`src/rtl/phase_timer_if.sv`:
```
// Configuration bus for phase_timer: duration write strobe, index and value,
// plus the registered out-of-range error pulse returned to the config logic.
interface phase_timer_if #(
  parameter int NUM_PHASES = 3,
  parameter int CNT_W      = 7,
  parameter int IDX_W      = (NUM_PHASES > 1) ? $clog2(NUM_PHASES) : 1
) ();
  logic             cfg_we;
  logic [IDX_W-1:0] cfg_idx;
  logic [CNT_W-1:0] cfg_dur;
  logic             cfg_err;

  modport master (output cfg_we, cfg_idx, cfg_dur, input cfg_err);
  modport slave  (input cfg_we, cfg_idx, cfg_dur, output cfg_err);
endinterface

```
`src/rtl/phase_timer.sv`:
```
// Per-phase duration timer: counts cycles of the one-hot selected phase, flags its
// last cycle, and commits shadowed durations only at phase boundaries or in IDLE.
module phase_timer #(
  parameter int NUM_PHASES = 3,
  parameter int CNT_W      = 7,
  parameter int DEF_DUR    = 10,
  parameter int IDX_W      = (NUM_PHASES > 1) ? $clog2(NUM_PHASES) : 1
) (
  input  logic                  clk,
  input  logic                  rst,
  input  logic [NUM_PHASES-1:0] phase_sel,
  input  logic                  set_mode,
  input  logic                  sync_clr,
  input  logic                  hold,
  phase_timer_if.slave          cfg,
  output logic [NUM_PHASES-1:0] phase_end,
  output logic                  any_end,
  output logic [CNT_W-1:0]      count,
  output logic [CNT_W-1:0]      remaining,
  output logic                  sel_err
);

  typedef enum logic [1:0] {IDLE, RUN, HOLD} state_t;

  state_t                state, state_next;
  logic [CNT_W-1:0]      shadow  [NUM_PHASES];
  logic [CNT_W-1:0]      dur_act [NUM_PHASES];
  logic [NUM_PHASES-1:0] wr_hit;
  logic [CNT_W-1:0]      sel_dur, term;
  logic                  at_term;

  assign sel_err = (phase_sel == '0) || ((phase_sel & (phase_sel - 1'b1)) != '0);

  // Duration 0 is treated as 1, so the terminal count never underflows.
  always_comb begin
    // NOTE: every always_comb target gets a default first so no path infers a latch.
    sel_dur = '0;
    wr_hit  = '0;
    for (int i = 0; i < NUM_PHASES; i++) begin
      if (phase_sel[i]) sel_dur = sel_dur | dur_act[i];
      wr_hit[i] = cfg.cfg_we && (cfg.cfg_idx == IDX_W'(i));
    end
    term    = (sel_dur == '0) ? '0 : sel_dur - 1'b1;
    at_term = (count == term);
  end

  // NOTE: sequential state uses non-blocking assignments only, so all registers
  // sample the pre-edge values regardless of process ordering.
  always_ff @(posedge clk or negedge rst) begin
    if (!rst) state <= IDLE;
    else      state <= state_next;
  end

  always_comb begin
    state_next = state;
    if (set_mode || sel_err) begin
      state_next = IDLE;
    end else begin
      unique case (state)
        IDLE:    state_next = RUN;
        RUN:     state_next = hold ? HOLD : RUN;
        HOLD:    state_next = hold ? HOLD : RUN;
        default: state_next = IDLE;
      endcase
    end
  end

  always_comb begin
    phase_end = '0;
    remaining = '0;
    for (int i = 0; i < NUM_PHASES; i++)
      phase_end[i] = (state == RUN) && phase_sel[i] && at_term && !hold && !sync_clr && !set_mode;
    any_end = |phase_end;
    if (state != IDLE) remaining = term - count + 1'b1;
  end

  // Overshoot after a phase switch (count > term) clears like an end, minus the pulse.
  always_ff @(posedge clk or negedge rst) begin
    if (!rst) begin
      count <= '0;
    end else if (set_mode || sel_err || state == IDLE || sync_clr) begin
      count <= '0;
    end else if (state == HOLD || hold) begin
      count <= count;
    end else if (count >= term) begin
      count <= '0;
    end else begin
      count <= count + 1'b1;
    end
  end

  // NOTE: the small duration arrays are reset because the timer must run with
  // DEF_DUR straight out of reset; a real RAM here would not be reset.
  always_ff @(posedge clk or negedge rst) begin
    if (!rst) begin
      cfg.cfg_err <= 1'b0;
      for (int i = 0; i < NUM_PHASES; i++) begin
        shadow[i]  <= CNT_W'(DEF_DUR);
        dur_act[i] <= CNT_W'(DEF_DUR);
      end
    end else begin
      cfg.cfg_err <= cfg.cfg_we && (int'(cfg.cfg_idx) >= NUM_PHASES);
      for (int i = 0; i < NUM_PHASES; i++) begin
        if (wr_hit[i]) shadow[i] <= cfg.cfg_dur;
        if (wr_hit[i] && phase_end[i])
          dur_act[i] <= cfg.cfg_dur;
        else if (phase_end[i] || state == IDLE)
          dur_act[i] <= shadow[i];
      end
    end
  end

endmodule
```
`src/flat_wrapper.sv`:
```
// flat-port wrapper written by rule: the top's interface ports become plain ports
module phase_timer_flat 
#(
  parameter int NUM_PHASES = 3,
  parameter int CNT_W      = 7,
  parameter int DEF_DUR    = 10,
  parameter int IDX_W      = (NUM_PHASES > 1) ? $clog2(NUM_PHASES) : 1
)
  (clk, rst, phase_sel, set_mode, sync_clr, hold, phase_end, any_end, count, remaining, sel_err, cfg_cfg_we, cfg_cfg_idx, cfg_cfg_dur, cfg_cfg_err);
  phase_timer_if #(.NUM_PHASES(NUM_PHASES), .CNT_W(CNT_W), .IDX_W(IDX_W)) cfg_i ();
  input  logic clk;
  input  logic rst;
  input  logic [NUM_PHASES-1:0] phase_sel;
  input  logic set_mode;
  input  logic sync_clr;
  input  logic hold;
  output logic [NUM_PHASES-1:0] phase_end;
  output logic any_end;
  output logic [CNT_W-1:0] count;
  output logic [CNT_W-1:0] remaining;
  output logic sel_err;
  input wire logic [$bits(cfg_i.cfg_we)-1:0] cfg_cfg_we;
  input wire logic [$bits(cfg_i.cfg_idx)-1:0] cfg_cfg_idx;
  input wire logic [$bits(cfg_i.cfg_dur)-1:0] cfg_cfg_dur;
  output wire logic [$bits(cfg_i.cfg_err)-1:0] cfg_cfg_err;
  assign cfg_i.cfg_we = cfg_cfg_we;
  assign cfg_i.cfg_idx = cfg_cfg_idx;
  assign cfg_i.cfg_dur = cfg_cfg_dur;
  assign cfg_cfg_err = cfg_i.cfg_err;
  phase_timer #(.NUM_PHASES(NUM_PHASES), .CNT_W(CNT_W), .DEF_DUR(DEF_DUR), .IDX_W(IDX_W)) u_core (.clk(clk), .rst(rst), .phase_sel(phase_sel), .set_mode(set_mode), .sync_clr(sync_clr), .hold(hold), .cfg(cfg_i), .phase_end(phase_end), .any_end(any_end), .count(count), .remaining(remaining), .sel_err(sel_err));
endmodule
```
`config.mk`:
```
export PLATFORM = ihp-sg13g2
export DESIGN_NAME = phase_timer_flat
export DESIGN_NICKNAME = d
export VERILOG_FILES = /design/src/rtl/phase_timer_if.sv /design/src/rtl/phase_timer.sv /design/src/flat_wrapper.sv
export SDC_FILE = /design/constraint.sdc
export NUM_CORES = 1
export LEC_CHECK = 0
export BUFFER_PORTS_ARGS = -buffer_cell sg13g2_buf_4
export CAP_MARGIN = 20
export CORE_ASPECT_RATIO = 1.2
export CORE_MARGIN = 20
export CORE_UTILIZATION = 38
export CTS_BUF_LIST = sg13g2_buf_2 sg13g2_buf_4 sg13g2_buf_8
export DETAILED_ROUTE_END_ITERATION = 8
export SYNTH_ARGS = -nofsm -noshare
export SYNTH_HDL_FRONTEND = slang
export SYNTH_SLANG_ARGS = --single-unit
```
`constraint.sdc`:
```
create_clock -name clk -period 4.4 [get_ports clk]
set_input_delay 0.44 -clock clk [delete_from_list [all_inputs] [get_ports clk]]
set_output_delay 0.44 -clock clk [all_outputs]
set_load 0.005 [all_outputs]
```
==> results of run 1 <==
## state kept, by name (all words and copies together), names as in the netlist
| signal | count |
|---|---|
| u_core.cfg.cfg_err | 1 |
| u_core.dur_act | 21 |
| u_core.shadow | 21 |
| u_core.count | 7 |
| u_core.state | 2 |
## path summary, 6_finish.rpt
kind / slack, ps / to / startpoint / cells past startpoint
setup / recovery: 1390 / remaining[6] / phase_sel[1] / 12
hold / removal: 280 / u_core.shadow[9] / u_core.shadow[9] / 2
setup reg to reg: 1890 / u_core.count[1] / u_core.dur_act[9] / 11
hold reg to reg: 280 / u_core.shadow[9] / u_core.shadow[9] / 2
max in group asynchronous: 3140 / u_core.shadow[16] / rst / 4
min in group asynchronous: 450 / u_core.shadow[12] / rst / 1
## layout make-up
| type | count | area (sq um) | share of cell area |
|---|---|---|---|
| Clock inverter | 4 | 21.8 | 0.00308 |
| Multi-Input combinational cell | 342 | 3400 | 0.481 |
| Sequential cell | 52 | 2550 | 0.360 |
| Inverter | 35 | 191 | 0.0270 |
| Timing Repair Buffer | 59 | 697 | 0.0986 |
| Clock buffer | 9 | 212 | 0.0300 |
## logic make-up (layout without fill, tap and decap cells)
logic type | Yosys count | count (layout) | synth area share
multiplexers | 1 | 1 | 0.00280
XOR/XNOR | 15 | 15 | 0.0336
AO/OA/AOI/OAI | 110 | 110 | 0.186
AND/OR/NAND/NOR | 216 | 216 | 0.303
buffers and inverters | 68 | 107 | 0.0818
flip-flops | 52 | 52 | 0.393
## cell usage in the layout, fill, tap and decap left out, types with 12 or more instances in the layout
cell type	count
a21oi_1	13
a221oi_1	26
buf_1	22
buf_4	37
dfrbpq_1	52
inv_1	39
nand2_1	54
nand2b_1	14
nand3_1	12
nor2_1	50
nor3_1	13
o21ai_1	49
## per-stage QoR
| stage | setup slack (ps) | hold WS (ps) |
|---|---|---|
| detailed placement | 1340 | 278 |
| CTS | 1330 | 286 |
| global route | 1160 | 298 |
| global placement | 1380 | 273 |
| finish | 1390 | 283 |
| floorplan | 1980 | 263 |
## per-layer routing
metal / global-route usage / wire length [microns] / up-vias
Metal5: 0 / 0 / -
Metal2: 0.170 / 7180 / 1530
Metal4: 0.00189 / 702 / 0
Metal3: 0.0941 / 5600 / 102
Metal1: - / - / 1721
## power breakdown
| group | switching (mW) | internal [mW] | total, mW |
|---|---|---|---|
| Combinational | 0.171 | 0.121 | 0.292 |
| Clock | 0.115 | 0.153 | 0.269 |
| Sequential | 0.0243 | 0.724 | 0.748 |
## worst min-delay path, cell delays in order (launching register included)
cell and delay (ps):
dfrbpq_1 170, nand2_1 30, o21ai_1 40
==> flow_summary.ini, run 1 <==
[placement]
post-place-cells = 488
place_area_sq_um = 6830
port_buffers = 37
dp_hpwl_mm = 10.8
gp_congestion = 0.522

[power_and_ir_drop]
power.leakage_nw = 621
p_per_area_nw_per_um2 = 185
ir_worst_vdd_mv = 2.17
finalPower_mw = 1.31

[global_route]
antenna_found_initial = 0
grt_max_degree = 9
grt_usage = 0.0641
grt_pass1_vias = 3371
grt_overflow = 0
grt_pass1_wl_mm = 21.5

[cts]
numClockSinks = 52
clockBufferDepth = 2
cts.htree.levels = 3
cts_tree = built
cts_made_buffers = 9
cts_setup_buffers = 0
cts_root_buf = buf_8
clk_pin_slew_worst_paths_ps = 30
cts_resized = 0
postCtsHoldBufs = 0
insertion_delay_ps = 180

[setup_path]
cp_num_buf_inv = 2
setup.worst_path.start_class = input port
max_stage_delay_ps = 430
slowest_stage = nor4_1
crit_required_ps = 3960
critPathTopFamily = simple AND/OR/NAND/NOR gates
worstPathMaxFanout = 7
worst-setup-path-type = in2out
crit_chain = buf_4, a22oi_1, nand2_1, nor4_1, a21oi_1, or2_1, nor4_1, a21oi_1, nand2b_1, nand3_1, nor3_1, buf_4
cp-end-kind = primary output
arrival_ps = 2570

[yosys]
yosys.cell_count.top_type = nand2_1
ys_ff_latch = 52
synth_flop_cell = dfrbpq_1
yosys.area.top_type = dfrbpq_1
yosys_warnings = 1
ys_seq_area_frac = 0.393
ys_types = 35
synth.area.top_cells = dfrbpq_1 (39%), o21ai_1 (6.9%), nand2_1 (6.1%)
synthesis.nets = 480
synth_top_area_share = 0.393
syn_avg_cell_area_sq_um = 14.0
synthesis.area_sq_um = 6480
synth_commonest_cells = nand2_1 (54), dfrbpq_1 (52), nor2_1 (50), o21ai_1 (49), inv_1 (35)
synthCells = 462

[route]
drt-pass1-iter-count = 4
ant_nets = 0
drt_iter0_drc = 164
drc = 0
routed_via_density = 6.69
vias = 3353
drt_wl_total_mm = 13.5
wire_per_inst_microns = 26.9

[sta]
period_minus_slack_ps = 3010
clock_skew_ps = 3.61
finalCritPeriodShare = 0.685
clock.fmax_mhz = 332
max_slew_margin = 0.824
rsz0062_at_grt = false
drv_fanout = 0
hold_viol = 0
final_max_slew_viol_count = 0
setup_viol = 0
fin_tns_setup_ps = 0
tightestPinTransition_ps = 440

[die]
ios = 38
coreArea_sq_um = 16600
nWellTaps = 0
dieArea_sq_um = 29100
fp.dieW_microns = 159
start_util = 0.391
die_h_microns = 183
num_rows = 37

[cells_and_area]
design_area_sq_um = 7070
antenna_cells = 0
finalNonFillerCells = 501
nFillCells = 1068
layout-area-overhead-vs-synth_pct = 9.13
fin_util = 0.426
drive_gt1_frac = 0.114
layout.nets = 517

[outcome]
status = finished, final reports clean

[min_path]
hold_path_class = reg2reg

[flow_run]
maxCapViolCount = 0
(Power assumes the default switching activity.)
==> run 2, diff against run 1 <==
- clock period: 4.4 -> 2.9 ns (I/O delays scaled with it)
==> run 2 against run 1 <==
Against the previous run:
- sequential power increased by 51%
- first-iteration DRC count increased by 29%
- setup slack got worse by 1100 ps
- critical path type is now in2reg
- largest power group unchanged
- critical path depth unchanged
- critical endpoint is now u_core.dur_act[17]
==> flow_summary.ini, run 2 (synthesis gave the netlist of run 1 again) <==
[power_and_ir_drop]
p_switching_mw = 0.477
combPwrFrac = 0.223
swShare = 0.239
seqPwrFrac = 0.569
finalPower_mw = 1.99
p_per_area_nw_per_um2 = 280
ir_worst_vdd_mv = 9.42
p_int_mw = 1.52
power.leakage_nw = 625
power_frac_clock = 0.208

[sta]
hold_viol = 0
setup_viol = 0
period_minus_slack_ps = 2610
hold_ws_ps = 276
setup_ws_ps = 291
tightestPinTransition_ps = 340
clock_skew_ps = 3.23
rsz0062_at_grt = false
clock.fmax_mhz = 383
drv_fanout = 0
finalCritPeriodShare = 0.900
final_max_slew_viol_count = 0
fin_tns_setup_ps = 0
max_slew_margin = 0.865

[route]
vias = 3433
drt-pass1-iter-count = 4
ant_nets = 0
drc = 0
drt_iter0_drc = 211
drt_wl_total_mm = 13.7
routed_via_density = 6.78
wire_per_inst_microns = 27.0

[setup_path]
crit_chain = buf_4, buf_1, nor2b_1, nor3_1, nand4_1, a21oi_2, xnor2_1, nor4_2, nand4_1, nor3_2, buf_1, a221oi_1
slowest_stage = nand4_1
arrival_ps = 2650
worst-setup-path-type = in2reg
crit_required_ps = 2940
cp-end-kind = flip-flop
max_stage_delay_ps = 330
cp_num_buf_inv = 3
worstPathMaxFanout = 8
setup.worst_path.start_class = input port
critPathTopFamily = simple AND/OR/NAND/NOR gates

[die]
num_rows = 37
start_util = 0.391
coreArea_sq_um = 16600
dieArea_sq_um = 29100
fp.dieW_microns = 159
ios = 38
nWellTaps = 0
die_h_microns = 183

[global_route]
grt_busiest_layer = Metal2
grt_usage = 0.0645
grt_overflow = 0
use_metal2 = 0.175
gr-usage-metal4 = 0
grt_use_metal3 = 0.0934
grt_pass1_wl_mm = 21.7
antenna_found_initial = 0
grt_pass1_vias = 3327
grt_max_degree = 9

[cts]
clk_pin_slew_worst_paths_ps = 30
clockBufferDepth = 2
cts_made_buffers = 9
insertion_delay_ps = 180
cts.htree.levels = 3
numClockSinks = 52
cts_root_buf = buf_8
cts_tree = built
postCtsHoldBufs = 0

[placement]
port_buffers = 37
dp_hpwl_mm = 10.9
place_area_sq_um = 6870
gp_congestion = 0.527
place_ws_ps = 176
post-place-cells = 493

[cells_and_area]
antenna_cells = 0
layout-area-overhead-vs-synth_pct = 9.86
layout_commonest_cell = nand2_1
finalNonFillerCells = 506
drive_gt1_frac = 0.115
top_regs = u_core.dur_act: 21 flops, u_core.shadow: 21 flops, u_core.count: 7 flops
layout_common_cells = nand2_1 (54), dfrbpq_1 (52), nor2_1 (50), o21ai_1 (49), inv_1 (39)
fin_util = 0.429
nFillCells = 1045
layout.nets = 522
design_area_sq_um = 7110

[outcome]
status = finished, final reports clean

[flow_run]
maxCapViolCount = 0

[min_path]
hold_path_class = in2reg
run 2: power by group through the flow:
stage / clock [mW] / sequential [mW] / combinational (mW)
3_3_place_gp: 0 / 1.14 / 0.432
2_1_floorplan: 0 / 1.13 / 0.338
4_1_cts: 0.420 / 1.13 / 0.441
6_report: 0.414 / 1.13 / 0.445
5_1_grt: 0.443 / 1.14 / 0.495
3_5_place_dp: 0 / 1.14 / 0.439
run 2: worst paths after layout:
path                               startpoint                 end  slack [ps]  cells past startpoint
setup / recovery                 phase_sel[0]  u_core.dur_act[17]         290                     12
hold / removal                 cfg_cfg_idx[0]  u_core.cfg.cfg_err         280                      2
setup reg to reg           u_core.dur_act[10]  u_core.dur_act[17]         480                     10
hold reg to reg              u_core.shadow[2]    u_core.shadow[2]         280                      2
max in group asynchronous                 rst   u_core.dur_act[1]        2050                      3
min in group asynchronous                 rst   u_core.shadow[18]         300                      1
run 2: worst register-to-register path, stage by stage (launching register included):
cell      delay [ps]
dfrbpq_1         200
nor2b_1           70
nor3_1           270
nand4_1          310
a21oi_2          210
xnor2_1          160
nor4_2           250
nand4_1          330
nor3_2           160
buf_1            210
a221oi_1         130
run 2: layout make-up:
class | count | area [sq um] | share of cell area
Clock buffer | 9 | 212 | 0.0298
Timing Repair Buffer | 64 | 733 | 0.103
Clock inverter | 4 | 21.8 | 0.00306
Sequential cell | 52 | 2550 | 0.358
Inverter | 35 | 191 | 0.0268
Multi-Input combinational cell | 342 | 3410 | 0.479
run 2: timing repair:
action / in CTS / in global routing
gates resized for setup: 0 / 1
setup buffers: 0 / 0
setup endpoints to repair: 0 / 1
run 2: per-layer routing:
layer | wire length (microns) | share of wire | vias up
Metal4 | 389 | 0.028 | 0
Metal5 | 0 | 0 | -
Metal2 | 7560 | 0.55 | 1632
Metal3 | 5720 | 0.42 | 69
Metal1 | - | - | 1732
==> run 3, diff against run 2 <==
- CELL_PAD_IN_SITES_DETAIL_PLACEMENT: not set -> 1
- CELL_PAD_IN_SITES_GLOBAL_PLACEMENT: not set -> 1
- CORE_UTILIZATION: 38 -> 48
- PLACE_DENSITY_LB_ADDON: not set -> 0.1
==> run 3 against run 2 <==
Against the previous run:
- design area shrank 0.94%
- via count is 0.67% higher
- die area decreased by 16%
- critical endpoint is now any_end
- highest routed layer unchanged
- critical path depth decreased by 1
==> flow_summary.ini, run 3 (synthesis gave the netlist of run 1 again) <==
[route]
drt_wl_total_mm = 14.3
wire_per_inst_microns = 28.1
ant_nets = 0
vias = 3456
drt-pass1-iter-count = 4
drt_iter0_drc = 257
routed_via_density = 6.80
drc = 0

[global_route]
grt_pass1_wl_mm = 22.1
grt_usage = 0.0788
antenna_found_initial = 0
grt_max_degree = 9
grt_pass1_vias = 3362
grt_overflow = 0

[flow_run]
maxCapViolCount = 0

[sta]
finalCritPeriodShare = 0.898
clock.fmax_mhz = 384
final_max_slew_viol_count = 0
drv_fanout = 0
setup_viol = 0
hold_viol = 0
fin_tns_setup_ps = 0
hold_ws_ps = 215
rsz0062_at_grt = false
setup_ws_ps = 296
clock_skew_ps = 7.07
max_slew_margin = 0.849
tightestPinTransition_ps = 378
period_minus_slack_ps = 2600

[cells_and_area]
fin_util = 0.552
top_regs = u_core.dur_act: 21 flops, u_core.shadow: 21 flops, u_core.count: 7 flops
finalNonFillerCells = 508
layout.nets = 524
antenna_cells = 0
drive_gt1_frac = 0.114
nFillCells = 899
design_area_sq_um = 7050
layout-area-overhead-vs-synth_pct = 8.83
layout_commonest_cell = nand2_1
layout_common_cells = nand2_1 (54), dfrbpq_1 (52), nor2_1 (50), o21ai_1 (49), buf_4 (46)

[cts]
cts_root_buf = buf_4
clockBufferDepth = 2
cts_tree = built
insertion_delay_ps = 240
postCtsHoldBufs = 0
cts_setup_buffers = 0
clk_pin_slew_worst_paths_ps = 50
cts_resized = 0
numClockSinks = 52
cts_made_buffers = 9
cts.htree.levels = 3

[setup_path]
reg2reg_to = u_core.dur_act[13]
reg2reg_from = u_core.dur_act[17]
crit_required_ps = 2610
critPathTopFamily = simple AND/OR/NAND/NOR gates
worstPathMaxFanout = 8
max_stage_delay_ps = 290
crit_top_cell = buf_4
rrSetupSlack_ps = 470
crit_path_end = any_end
arrival_ps = 2310
crit_chain = buf_4, buf_1, nor2b_1, nor3_1, nand4_1, o21ai_1, nand2_1, a221oi_1, and4_1, or3_1, buf_4
crit_start = phase_sel[0]
cp_num_buf_inv = 3
worst-setup-path-type = in2out
cp-end-kind = primary output
slowest_stage = nand4_1
setup.worst_path.start_class = input port
worstRegToRegCells = 10
cp.depth = 11

[placement]
port_buffers = 37
place_area_sq_um = 6880
dp_hpwl_mm = 11.4
gp_congestion = 0.483
post-place-cells = 495
place_ws_ps = 161

[die]
fp.dieW_microns = 146
start_util = 0.507
dieArea_sq_um = 24400
num_rows = 32
nWellTaps = 0
die_h_microns = 167
ios = 38
coreArea_sq_um = 12800

[power_and_ir_drop]
ir_worst_vdd_mv = 5.37
p_per_area_nw_per_um2 = 264
finalPower_mw = 1.86
power.leakage_nw = 343

[min_path]
hold_path_class = in2reg

[outcome]
status = finished, final reports clean
## run 3: worst min path at each step
stage | slack, ps | from | cells past startpoint | to
2_1_floorplan | 260 | u_core.shadow[0] | 2 | u_core.shadow[0]
3_3_place_gp | 270 | u_core.shadow[4] | 2 | u_core.shadow[4]
3_5_place_dp | 280 | u_core.shadow[4] | 2 | u_core.shadow[4]
4_1_cts | 200 | cfg_cfg_idx[0] | 2 | u_core.cfg.cfg_err
5_1_grt | 190 | hold | 2 | u_core.state[1]
6_report | 210 | cfg_cfg_idx[0] | 2 | u_core.cfg.cfg_err
## run 3: cell type report
type / count / area, sq um / share of cell area
Clock buffer: 9 / 131 / 0.0185
Inverter: 35 / 191 / 0.0270
Timing Repair Buffer: 66 / 748 / 0.106
Clock inverter: 4 / 21.8 / 0.00309
Multi-Input combinational cell: 342 / 3410 / 0.484
Sequential cell: 52 / 2550 / 0.361
## run 3: where the power goes
group          switching (mW)  internal (mW)  total, mW
clock network           0.159          0.119      0.278
registers              0.0382           1.09       1.13
logic                   0.266          0.186      0.452
total                   0.464           1.40       1.86
## run 3: worst reg2reg max path: cells and delay by family, from the launching register on
kind / cells / stage delay (ps)
xor+xnor: 1 / 160
flops: 1 / 220
simple gates: 6 / 1380
buf+inv: 1 / 220
compound gates: 2 / 320
## run 3: routing by layer
layer / up-vias / global-route usage / wire, microns / share of wire
Metal3: 75 / 0.102 / 5430 / 0.38
Metal4: 0 / 0.000934 / 757 / 0.053
Metal1: 1727 / - / - / -
Metal2: 1654 / 0.228 / 8070 / 0.57
Metal5: - / 0 / 0 / 0
